## src/rtl/prog_loader_pkg.sv

```systemverilog
// Shared types and constants for the program-memory loader.
package prog_loader_pkg;

  localparam int DEF_ADDR_W    = 11;
  localparam int DEF_DATA_W    = 14;
  localparam int DEF_MAX_WORDS = 2048;

  localparam logic [7:0] HI_MASK     = 8'hC0;
  localparam logic [7:0] CNT_HI_MASK = 8'hF0;

  typedef enum logic [3:0] {
    IDLE,
    CNT_HI,
    CNT_LO,
    W_HI,
    W_LO,
    WRITE,
    CHK,
    DONE,
    ERROR
  } state_t;

endpackage

```

## src/rtl/prog_loader.sv

```systemverilog
// Framed byte-stream loader: packs HI/LO byte pairs into instruction words and
// writes them sequentially into program memory while holding the CPU in reset.
module prog_loader
  import prog_loader_pkg::*;
#(
  parameter int ADDR_W    = DEF_ADDR_W,
  parameter int DATA_W    = DEF_DATA_W,
  parameter int MAX_WORDS = DEF_MAX_WORDS
) (
  input  logic              clk,
  input  logic              rst,
  input  logic              start,
  input  logic [7:0]        rx_data,
  input  logic              rx_valid,
  output logic              rx_ready,
  output logic              prog_we,
  output logic [ADDR_W-1:0] prog_addr,
  output logic [DATA_W-1:0] prog_wdata,
  output logic              cpu_rst,
  output logic              busy,
  output logic              done,
  output logic              err
);

  localparam logic [12:0] MAX_CNT = 13'(MAX_WORDS);

  state_t              state_q, state_d;
  logic [7:0]          cnt_hi_q, cnt_hi_d;
  logic [11:0]         count_q, count_d;
  logic [11:0]         widx_q, widx_d;
  logic [5:0]          hi_q, hi_d;
  logic [7:0]          sum_q, sum_d;
  logic [ADDR_W-1:0]   addr_q, addr_d;
  logic [DATA_W-1:0]   wdata_q, wdata_d;

  logic        accept;
  logic [11:0] n_word;

  assign n_word = {cnt_hi_q[3:0], rx_data};
  assign accept = rx_valid && rx_ready;

  always_ff @(posedge clk or posedge rst) begin
    if (rst) begin
      state_q  <= IDLE;
      cnt_hi_q <= '0;
      count_q  <= '0;
      widx_q   <= '0;
      hi_q     <= '0;
      sum_q    <= '0;
      addr_q   <= '0;
      wdata_q  <= '0;
    end else begin
      state_q  <= state_d;
      cnt_hi_q <= cnt_hi_d;
      count_q  <= count_d;
      widx_q   <= widx_d;
      hi_q     <= hi_d;
      sum_q    <= sum_d;
      addr_q   <= addr_d;
      wdata_q  <= wdata_d;
    end
  end

  always_comb begin
    state_d  = state_q;
    cnt_hi_d = cnt_hi_q;
    count_d  = count_q;
    widx_d   = widx_q;
    hi_d     = hi_q;
    sum_d    = sum_q;
    addr_d   = addr_q;
    wdata_d  = wdata_q;

    rx_ready = 1'b0;
    prog_we  = 1'b0;

    unique case (state_q)
      IDLE, ERROR: begin
        if (start) begin
          state_d = CNT_HI;
          widx_d  = '0;
          sum_d   = '0;
        end
      end
      CNT_HI: begin
        rx_ready = 1'b1;
        if (accept) begin
          cnt_hi_d = rx_data;
          state_d  = CNT_LO;
        end
      end
      CNT_LO: begin
        rx_ready = 1'b1;
        if (accept) begin
          count_d = n_word;
          if (((cnt_hi_q & CNT_HI_MASK) == 8'h00) && (n_word != 12'd0) &&
              ({1'b0, n_word} <= MAX_CNT))
            state_d = W_HI;
          else
            state_d = ERROR;
        end
      end
      W_HI: begin
        rx_ready = 1'b1;
        if (accept) begin
          if ((rx_data & HI_MASK) == 8'h00) begin
            hi_d    = rx_data[5:0];
            sum_d   = sum_q + rx_data;
            state_d = W_LO;
          end else begin
            state_d = ERROR;
          end
        end
      end
      W_LO: begin
        rx_ready = 1'b1;
        if (accept) begin
          // Latch address and data now so they hold after the WRITE cycle.
          wdata_d = DATA_W'({hi_q, rx_data});
          addr_d  = widx_q[ADDR_W-1:0];
          sum_d   = sum_q + rx_data;
          state_d = WRITE;
        end
      end
      WRITE: begin
        prog_we = 1'b1;
        widx_d  = widx_q + 12'd1;
        if (widx_q + 12'd1 == count_q)
          state_d = CHK;
        else
          state_d = W_HI;
      end
      CHK: begin
        rx_ready = 1'b1;
        if (accept)
          state_d = (rx_data == sum_q) ? DONE : ERROR;
      end
      DONE: begin
        state_d = IDLE;
      end
      default: begin
        state_d = IDLE;
      end
    endcase
  end

  assign prog_addr  = addr_q;
  assign prog_wdata = wdata_q;
  assign cpu_rst    = (state_q != IDLE);
  assign busy       = (state_q != IDLE) && (state_q != ERROR);
  assign done       = (state_q == DONE);
  assign err        = (state_q == ERROR);

endmodule

```

## config.mk

```make
export PLATFORM = ihp-sg13g2
export DESIGN_NAME = prog_loader
export DESIGN_NICKNAME = d
export VERILOG_FILES = /design/src/rtl/prog_loader_pkg.sv /design/src/rtl/prog_loader.sv
export SDC_FILE = /design/constraint.sdc
export NUM_CORES = 1
export LEC_CHECK = 0
export ABC_AREA = 1
export BUFFER_PORTS_ARGS = -buffer_cell sg13g2_buf_4
export CAP_MARGIN = 20
export CORE_MARGIN = 20
export CORE_UTILIZATION = 54
export CTS_BUF_LIST = sg13g2_buf_8
export DETAILED_ROUTE_END_ITERATION = 16
export GPL_TIMING_DRIVEN = 1
export PLACE_DENSITY = 0.8
export SYNTH_ARGS = -nofsm -noshare
export SYNTH_HDL_FRONTEND = slang
export SYNTH_SLANG_ARGS = --single-unit
```

## constraint.sdc

```tcl
create_clock -name clk -period 2 [get_ports clk]
set_input_delay 0.4 -clock clk [delete_from_list [all_inputs] [get_ports clk]]
set_output_delay 0.4 -clock clk [all_outputs]
set_load 0.05 [all_outputs]
```

==> flow_summary.json, run 1 <==
{
  "drive_gt1_share_pct": 12.7,
  "path_delay_family": "simple AND/OR/NAND/NOR gates",
  "cts_max_level": 4,
  "syn_inst": 439,
  "irDropWorstVdd_mv": 10.6,
  "cp-end-kind": "register",
  "finalWirelength_mm": 11.9,
  "cts_hold_buffers": 0,
  "post_cts.repair.setup_buffers": 0,
  "routedWlPerCell_um": 22.8,
  "status": "complete, but fails checks",
  "layout.nets": 530,
  "synth-main-ff-cell": "dfrbpq_1",
  "vias_per_cell": 6.01,
  "insertion_delay_ns": 0.22,
  "fmax_ghz": 0.599,
  "ys_warn_count": 1,
  "synth_top_area_share_pct": 54.5,
  "ys_seq_area_share_pct": 54.5,
  "drt_iter0_drc": 167,
  "taps": 0,
  "hold_slack_ns": 0.289,
  "final.min_clock_period_ns": 1.67,
  "die-area_um2": 23000,
  "grt_antenna_before_repair": 0,
  "cap_viol_max_count": 0,
  "cts_resized": 0,
  "rsz0062_at_grt": "no",
  "tns_ns": 0,
  "coreArea_um2": 11800,
  "grt_start_max_net_pins": 17,
  "start_kind": "register",
  "p_per_area_nw_per_um2": 781,
  "gp_congestion": 0.506,
  "failed_checks": "fanout limit",
  "initial_core_util_pct": 57.2,
  "report.final.slew_viol_count": 0,
  "clockBufferDepth": 2,
  "crit_path_max_fanout": 8,
  "drv_fanout": 1,
  "synth_area_leaders": "dfrbpq_1 54%, nand2_1 13%, o21ai_1 8.7%",
  "postRouteAntennaNets": 0,
  "grt_pass1_vias": 3231,
  "worstMarginPinSlew_ns": 0.282,
  "drtPass1Iterations": 4,
  "io_buffers": 42,
  "yosysUniqueCellTypes": 23,
  "critical_path_arrival_ns": 1.77,
  "reg2reg_slack_ns": 0.33,
  "crit_chain": "nand2_2 -> nor3_2 -> nand4_1 -> nor3_2 -> nand3_1 -> nand2_2 -> xnor2_1 -> nor2b_1 -> nand3_1 -> a21oi_1",
  "synth_nets": 451,
  "cp.required_ns": 2.10,
  "worstSetupPathType": "reg2reg",
  "area_delta_synth_final_pct": 17.1,
  "fin_crit_sh_pct": 83.5,
  "synth.top_cells.by_count": "125 x nand2_1, 75 x dfrbpq_1, 65 x o21ai_1",
  "p_leak_uw": 0.290,
  "max_stage_delay_ns": 0.29,
  "yosys_register_bits": 75,
  "hold_path.class": "reg2reg",
  "grt-ovfl-total": 0,
  "synth_area_um2": 6740,
  "clock_skew_ns": 0.00458,
  "cp.buffers_inverters": 0,
  "finalHoldViolations": 0,
  "syn_area_per_cell_um2": 15.4,
  "cts.clk_slew.worst_paths_ns": 0.03,
  "utilization_pct": 67.0,
  "setup_violations": 0,
  "rows": 28,
  "die_x_um": 152,
  "track_usage_pct": 7.23,
  "dp_hpwl_mm": 9.30,
  "insertedDiodeCount": 0,
  "cp_slowest_cell": "dfrbpq_1",
  "drcViolationCount": 0,
  "clock_sinks": 75,
  "yosysTopAreaCell": "dfrbpq_1",
  "fp.dieH_um": 152,
  "relSlewSlack_pct": 88.8,
  "cts_tree": "done",
  "clockRootBuffer": "buf_8",
  "io_pins": 43,
  "yosysMostFrequentCell": "nand2_1",
  "grt_pass1_wl_mm": 19.5,
  "via_count": 3129,
  "numCtsBuffers": 17
}
final cells by class:
class,count,area (µm²)
fill,578,3890
timing repair buffer,72,829
inverter,47,256
clock inverter,5,27.2
multi-input combinational,305,2710
sequential,75,3670
clock buffer,17,401
registers in the layout, summed over array words and instances, names as in the netlist:
signal      count
prog_wdata     14
count_q        12
widx_q         12
prog_addr      11
cnt_hi_q        8
sum_q           8
hi_q            6
state_q         4
per-layer routing:
metal	vias to the layer above	wire length [µm]	track usage, %
Metal1	1646	-	-
Metal5	-	19	0
Metal2	1398	6110	18.3
Metal3	83	5280	11.5
Metal4	2	480	0
per-stage QoR:
stage	std cells	setup slack (ns)	instance area, µm²	total power, µW
CTS	521	0.328	7900	6190
global route	521	0.207	7900	6480
detailed placement	499	0.311	7470	5170
global placement	499	0.431	7470	5090
floorplan	439	0.0877	6740	4520
finish	521	0.331	7900	6170
path summary, 6_finish.rpt:
check                                            to  cells past startpoint                     start
min in group asynchronous  prog_addr[0]$_DFFE_PP0P_                      2                       rst
max in group asynchronous       hi_q[2]$_DFFE_PP0P_                      4                       rst
setup reg to reg             state_q[2]$_DFFE_PP0P_                     10     widx_q[0]$_DFFE_PP0P_
setup / recovery             state_q[2]$_DFFE_PP0P_                     10     widx_q[0]$_DFFE_PP0P_
hold / removal             prog_addr[9]$_DFFE_PP0P_                      2  prog_addr[9]$_DFFE_PP0P_
hold reg to reg            prog_addr[9]$_DFFE_PP0P_                      2  prog_addr[9]$_DFFE_PP0P_
cell usage in the layout, fill, tap and decap left out, drive strengths merged:
| cell type | synthesis | routed |
|---|---|---|
| a22oi | 3 | 3 |
| o21ai | 65 | 65 |
| nand4 | 6 | 6 |
| dfrbpq | 75 | 75 |
| nor3 | 6 | 6 |
| buf | 12 | 89 |
| xnor2 | 7 | 7 |
| mux2 | 6 | 6 |
| nand3b | 3 | 3 |
| nor2b | 2 | 2 |
| and3 | 1 | 1 |
| xor2 | 11 | 11 |
| a21oi | 13 | 13 |
| inv | 47 | 52 |
| nand2b | 6 | 6 |
| nor2 | 25 | 25 |
| nor4 | 4 | 4 |
| nand3 | 19 | 19 |
| nand2 | 128 | 128 |
kinds of logic (layout without fill, tap and decap cells):
group	after synthesis	after routing	share of synthesized area, %
simple gates	200	200	23.7
compound gates	81	81	11.0
flops	75	75	54.5
buf+inv	59	141	5.33
xor+xnor	18	18	3.88
mux	6	6	1.61
power by group:
group / internal (µW) / switching [µW] / total [µW]
Clock: 625 / 388 / 1010
Sequential: 2880 / 288 / 3170
Combinational: 734 / 1250 / 1980
worst register-to-register path, stage delays in order (launching register included):
cell and delay, ns:
dfrbpq_1 0.29, nand2_2 0.11, nor3_2 0.11, nand4_1 0.20, nor3_2 0.17, nand3_1 0.18
nand2_2 0.09, xnor2_1 0.12, nor2b_1 0.12, nand3_1 0.08, a21oi_1 0.07
(Power assumes the default switching activity.)
==> run 2, diff against run 1 <==
--- a/config.mk
+++ b/config.mk
@@ -5,15 +5,15 @@
 export SDC_FILE = /design/constraint.sdc
 export NUM_CORES = 1
 export LEC_CHECK = 0
-export ABC_AREA = 1
+export ABC_AREA = 0
 export BUFFER_PORTS_ARGS = -buffer_cell sg13g2_buf_4
 export CAP_MARGIN = 20
 export CORE_MARGIN = 20
-export CORE_UTILIZATION = 54
+export CORE_UTILIZATION = 61
 export CTS_BUF_LIST = sg13g2_buf_8
 export DETAILED_ROUTE_END_ITERATION = 16
 export GPL_TIMING_DRIVEN = 1
-export PLACE_DENSITY = 0.8
+export PLACE_DENSITY = 0.84
 export SYNTH_ARGS = -nofsm -noshare
 export SYNTH_HDL_FRONTEND = slang
 export SYNTH_SLANG_ARGS = --single-unit
==> constraint.sdc (replaced) <==
create_clock -name clk -period 1.7 [get_ports clk]
set_input_delay 0.34 -clock clk [delete_from_list [all_inputs] [get_ports clk]]
set_output_delay 0.34 -clock clk [all_outputs]
set_load 0.05 [all_outputs]
==> run 2 against run 1 <==
The flow still finishes with violations (fanout limit). Register-to-register slack got worse by 0.13 ns. Area after synthesis increased by 15%. Sequential power increased by 17%. Worst hold slack got worse by 0.0023 ns. Via count increased by 13%. Synthesized cell count increased by 3.4%. Flip-flop and latch count unchanged. First-iteration DRC count increased by 95%. Global-route usage increased by 1.2 points. Cell count increased by 0.77%. Critical path type unchanged. Largest power group unchanged.
==> flow_summary.json, run 2 <==
{
  "status": "complete, but fails checks",
  "failed_checks": "fanout limit",
  "crit_chain": "nand3_1 -> buf_1 -> nor2_1 -> and3_1 -> a21o_1 -> nand3_1 -> or3_1 -> a22oi_1",
  "seqPwrFrac_pct": 50.8,
  "grt_util_metal2_pct": 23.3,
  "max_stage_delay_ns": 0.24,
  "fmax_ghz": 0.668,
  "fin_crit_sh_pct": 88.1,
  "finalHoldViolations": 0,
  "clockRootBuffer": "buf_8",
  "relSlewSlack_pct": 88.2,
  "rsz0062_at_grt": "no",
  "yosysUniqueCellTypes": 34,
  "p_per_area_nw_per_um2": 845,
  "setup_violations": 0,
  "path_delay_family": "simple AND/OR/NAND/NOR gates",
  "reg2reg_slack_ns": 0.20,
  "die_x_um": 153,
  "synth_xor_area_share_pct": 3.00,
  "ys_warn_count": 1,
  "fp.dieH_um": 153,
  "comb_power_share_pct": 32.8,
  "insertion_delay_ns": 0.22,
  "cts_max_level": 4,
  "hold_path.class": "reg2reg",
  "crit_start": "widx_q[2]$_DFFE_PP0P_",
  "cp.buffers_inverters": 1,
  "synth-main-ff-cell": "dfrbpq_1",
  "via_count": 3524,
  "cap_viol_max_count": 0,
  "io_buffers": 42,
  "io_pins": 43,
  "crit_top_cell": "nand3_1",
  "synth.top_cells.by_count": "75 x dfrbpq_1, 46 x mux2_1, 44 x o21ai_1",
  "top_usage_layer": "Metal2",
  "post_cts.repair.setup_buffers": 0,
  "r2r.worst_path.cells": 8,
  "clock_skew_ns": 0.00464,
  "crit_path_max_fanout": 7,
  "irDropWorstVdd_mv": 6.96,
  "worstSetupPathType": "reg2reg",
  "grt_start_max_net_pins": 17,
  "syn_inst": 454,
  "clkPwrFrac_pct": 16.4,
  "drt_iter0_drc": 325,
  "track_usage_pct": 8.44,
  "rows": 29,
  "initial_core_util_pct": 62.8,
  "taps": 0,
  "final.min_clock_period_ns": 1.50,
  "crit_end": "state_q[2]$_DFFE_PP0P_",
  "cts_hold_buffers": 0,
  "postRouteAntennaNets": 0,
  "drive_gt1_share_pct": 13.1,
  "yosys_register_bits": 75,
  "ys_seq_area_share_pct": 47.5,
  "final_common_cell": "dfrbpq_1",
  "insertedDiodeCount": 0,
  "largest_reg_flops": 14,
  "syn_area_per_cell_um2": 17.0,
  "p_leak_uw": 0.292,
  "routedWlPerCell_um": 26.8,
  "critical_path_arrival_ns": 1.58,
  "muxShareOfSynthArea_pct": 11.0,
  "synth_compound_area_share_pct": 10.5,
  "synth_area_um2": 7740,
  "hold_slack_ns": 0.287,
  "synth_top_area_share_pct": 47.5,
  "synth_comb_area_leader": "simple AND/OR/NAND/NOR gates",
  "gp_congestion": 0.475,
  "dp_hpwl_mm": 10.7,
  "grt_pass1_vias": 3485,
  "drtPass1Iterations": 4,
  "final_cell_mix": "75 x dfrbpq_1, 47 x buf_1, 46 x mux2_1, 44 x o21ai_1, 42 x buf_4",
  "grt_util_metal3_pct": 11.8,
  "drv_fanout": 1,
  "p_switching_uw": 2160,
  "p_sw_share_pct": 29.7,
  "vias_per_cell": 6.71,
  "yosysMostFrequentCell": "dfrbpq_1",
  "cp.required_ns": 1.79,
  "worstMarginPinSlew_ns": 0.296,
  "clock_sinks": 75,
  "grt_pass1_wl_mm": 22.9,
  "cp_slowest_cell": "dfrbpq_1",
  "coreArea_um2": 12300,
  "tns_ns": 0,
  "cts.clk_slew.worst_paths_ns": 0.03,
  "r2r-end": "state_q[2]$_DFFE_PP0P_",
  "cts_tree": "done",
  "die-area_um2": 23300,
  "cp-end-kind": "register",
  "layout.nets": 534,
  "p_int_uw": 5120,
  "numCtsBuffers": 17,
  "clockBufferDepth": 2,
  "area_delta_synth_final_pct": 11.3,
  "drcViolationCount": 0,
  "grt_antenna_before_repair": 0,
  "synth_nets": 466,
  "report.final.slew_viol_count": 0,
  "finalWirelength_mm": 14.0,
  "grt-ovfl-total": 0,
  "yosysTopAreaCell": "dfrbpq_1",
  "synth_area_leaders": "dfrbpq_1 47%, mux2_1 11%, o21ai_1 5.2%",
  "cp_num_cells": 8,
  "yosys.area_share.simple_pct": 19.8,
  "grt_util_metal4_pct": 0.0587,
  "worstReg2RegStart": "widx_q[2]$_DFFE_PP0P_",
  "cts_resized": 0,
  "start_kind": "register"
}
## run 2: how the worst min path moves through the flow
| stage | start | end | slack, ns | cells after the start |
|---|---|---|---|---|
| global placement | prog_wdata[5]$_DFFE_PP0P_ | prog_wdata[5]$_DFFE_PP0P_ | 0.27 | 2 |
| finish | prog_wdata[1]$_DFFE_PP0P_ | prog_wdata[1]$_DFFE_PP0P_ | 0.29 | 2 |
| detailed placement | prog_addr[3]$_DFFE_PP0P_ | prog_addr[3]$_DFFE_PP0P_ | 0.28 | 2 |
| CTS | prog_wdata[1]$_DFFE_PP0P_ | prog_wdata[1]$_DFFE_PP0P_ | 0.29 | 2 |
| global route | prog_wdata[1]$_DFFE_PP0P_ | prog_wdata[1]$_DFFE_PP0P_ | 0.30 | 2 |
| floorplan | widx_q[11]$_DFFE_PP0P_ | widx_q[11]$_DFFE_PP0P_ | 0.28 | 1 |
## run 2: kinds of logic after synthesis
logic type | Yosys count
mux | 47
simple gates | 171
buf+inv | 62
flops | 75
compound gates | 83
xor+xnor | 16
## run 2: worst min-delay path, cell delays in order (launching register included)
cell and delay, ns:
dfrbpq_1 0.18, nand2_1 0.04, o21ai_1 0.04
## run 2: area by class of cell
class | count | area, µm²
Clock buffer | 17 | 401
Multi-Input combinational cell | 317 | 3430
Timing Repair Buffer | 92 | 978
Inverter | 19 | 105
Sequential cell | 75 | 3670
Fill cell | 555 | 3700
Clock inverter | 5 | 27.2
## run 2: through the flow
stage	util [%]	instance area [µm²]	setup WS, ns	std cells	total power, µW
after detailed placement	66.4	8170	0.140	501	6080
after CTS	69.9	8600	0.0931	523	7300
after global placement	66.4	8170	0.213	501	5980
final	70.0	8620	0.203	525	7280
after floorplan	-	7740	0.274	454	5420
after global routing	70.0	8620	0.0684	525	7620
## run 2: power groups by stage
stage	sequential, µW	combinational, µW	clock, µW
2_1_floorplan	3940	1470	0
3_3_place_gp	3690	2290	0
3_5_place_dp	3720	2360	0
4_1_cts	3700	2380	1210
5_1_grt	3760	2570	1280
6_report	3700	2390	1190
## run 2: metal layers
layer	vias up	share of wire, %	wire (µm)
Metal5	-	0.43	60
Metal4	6	4.7	658
Metal3	123	41	5760
Metal2	1632	54	7560
Metal1	1763	-	-
==> run 3, diff against run 2 <==
--- a/config.mk
+++ b/config.mk
@@ -9,11 +9,11 @@
 export BUFFER_PORTS_ARGS = -buffer_cell sg13g2_buf_4
 export CAP_MARGIN = 20
 export CORE_MARGIN = 20
-export CORE_UTILIZATION = 61
+export CORE_UTILIZATION = 65
 export CTS_BUF_LIST = sg13g2_buf_8
 export DETAILED_ROUTE_END_ITERATION = 16
 export GPL_TIMING_DRIVEN = 1
-export PLACE_DENSITY = 0.84
+export PLACE_DENSITY = 0.89
 export SYNTH_ARGS = -nofsm -noshare
 export SYNTH_HDL_FRONTEND = slang
 export SYNTH_SLANG_ARGS = --single-unit
==> constraint.sdc (replaced) <==
create_clock -name clk -period 1.9 [get_ports clk]
set_input_delay 0.38 -clock clk [delete_from_list [all_inputs] [get_ports clk]]
set_output_delay 0.38 -clock clk [all_outputs]
set_load 0.01 [all_outputs]
==> run 3 against run 2 <==
Clock-buffer cell count did not move. Routed wire length grew 0.63%. The flow still finishes with violations (fanout limit). Utilization rose by 4.5 points.
==> flow_summary.json, run 3 (synthesis results as in run 2) <==
{
  "cap_viol_max_count": 0,
  "cp.required_ns": 1.52,
  "routedWlPerCell_um": 27.4,
  "coreArea_um2": 11500,
  "drcViolationCount": 0,
  "vias_per_cell": 6.96,
  "clockRootBuffer": "buf_8",
  "max_stage_delay_ns": 0.22,
  "wl_metal4_um": 911,
  "rows": 28,
  "layout.nets": 525,
  "cts_hold_buffers": 0,
  "initial_core_util_pct": 67.4,
  "track_usage_pct": 8.97,
  "largest_reg_flops": 14,
  "cp.buffers_inverters": 3,
  "worstSetupPathType": "reg2out",
  "crit_chain": "buf_1 -> nor2_1 -> nand3_1 -> inv_1 -> buf_4",
  "setup_violations": 0,
  "cp_slowest_cell": "nand3_1",
  "drt_iter0_drc": 315,
  "irDropWorstVdd_mv": 7.13,
  "io_buffers": 42,
  "postRouteAntennaNets": 0,
  "cts_tree": "done",
  "crit_path_max_fanout": 7,
  "cts.clk_slew.worst_paths_ns": 0.03,
  "drive_gt1_share_pct": 13.2,
  "multi_input_comb_area_um2": 3430,
  "fmax_ghz": 0.595,
  "critical_path_arrival_ns": 1.30,
  "drtPass1Iterations": 4,
  "failed_checks": "fanout limit",
  "grt_antenna_before_repair": 0,
  "fin_crit_sh_pct": 88.5,
  "p_leak_uw": 0.243,
  "final_cell_mix": "75 x dfrbpq_1, 46 x mux2_1, 44 x o21ai_1, 42 x buf_4, 39 x nand2_1",
  "numCtsBuffers": 17,
  "fillCellCount": 489,
  "clock_skew_ns": 0.00188,
  "clockBufferDepth": 2,
  "rsz0062_at_grt": "no",
  "status": "complete, but fails checks",
  "hold_path.class": "reg2reg",
  "die-area_um2": 22200,
  "cts_resized": 0,
  "gp_congestion": 0.470,
  "insertedDiodeCount": 0,
  "dp_hpwl_mm": 10.5,
  "final.min_clock_period_ns": 1.68,
  "p_per_area_nw_per_um2": 718,
  "seqCellArea_um2": 3670,
  "path_delay_family": "buffers and inverters",
  "taps": 0,
  "grt_pass1_wl_mm": 22.4,
  "dr_wl_metal3_mm": 5.60,
  "insertion_delay_ns": 0.22,
  "start_kind": "register",
  "relSlewSlack_pct": 84.1,
  "die_x_um": 149,
  "finalWirelength_mm": 14.1,
  "grt_start_max_net_pins": 17,
  "finalHoldViolations": 0,
  "final_common_cell": "dfrbpq_1",
  "drt-metal2-wl_mm": 7.63,
  "tns_ns": 0,
  "drv_fanout": 1,
  "grt-ovfl-total": 0,
  "post_cts.repair.setup_buffers": 0,
  "fp.dieH_um": 149,
  "worstMarginPinSlew_ns": 0.400,
  "clock_sinks": 75,
  "area_delta_synth_final_pct": 10.5,
  "grt_pass1_vias": 3401,
  "via_count": 3589,
  "io_pins": 43,
  "place_ws_ns": 0.178,
  "worst_slack_ns": 0.219,
  "cp-end-kind": "output pin",
  "cts_max_level": 4,
  "report.final.slew_viol_count": 0
}
run 3: power by group:
group | switching (µW) | internal (µW)
sequential | 299 | 3000
combinational | 866 | 907
clock | 409 | 658
run 3: worst reg2reg max path, stage delays in order (launching register included):
cell	delay (ns)
dfrbpq_1	0.25
nand3_1	0.20
nor4_2	0.40
nand4_1	0.20
nand4_1	0.09
nand3_1	0.14
or3_1	0.18
a22oi_1	0.07
run 3: per-layer routing:
metal	global-route usage (%)	vias to the layer above	share of wire, %
Metal5	0	-	0
Metal4	0.0845	0	6.4
Metal3	12.1	186	40
Metal2	25.3	1657	54
Metal1	-	1746	-
run 3: path summary, 6_finish.rpt:
kind / startpoint / end / slack [ns] / depth (start not counted)
min in group asynchronous: rst / hi_q[4]$_DFFE_PP0P_ / 0.46 / 2
setup reg to reg: widx_q[2]$_DFFE_PP0P_ / state_q[2]$_DFFE_PP0P_ / 0.26 / 7
hold / removal: prog_addr[9]$_DFFE_PP0P_ / prog_addr[9]$_DFFE_PP0P_ / 0.29 / 2
hold reg to reg: prog_addr[9]$_DFFE_PP0P_ / prog_addr[9]$_DFFE_PP0P_ / 0.29 / 2
max in group asynchronous: rst / cnt_hi_q[2]$_DFFE_PP0P_ / 0.89 / 4
setup / recovery: state_q[3]$_DFFE_PP0P_ / prog_we / 0.22 / 5
run 3: through the flow:
| stage | hold WS, ns | power, µW | area [µm²] | utilization, % | cells |
|---|---|---|---|---|---|
| floorplan | 0.283 | 4480 | 7740 | - | 454 |
| global placement | 0.275 | 4960 | 8120 | 70.7 | 494 |
| detailed placement | 0.281 | 5050 | 8120 | 70.7 | 494 |
| CTS | 0.289 | 6150 | 8550 | 74.5 | 516 |
| global route | 0.314 | 6410 | 8550 | 74.5 | 516 |
| finish | 0.286 | 6140 | 8550 | 74.5 | 516 |
run 3: cell type report:
type                       instances  area share [%]
inverter                          19            1.21
clock inverter                     5           0.318
timing repair buffer              83            10.7
multi-input combinational        317            40.1
sequential                        75            43.0
clock buffer                      17            4.69
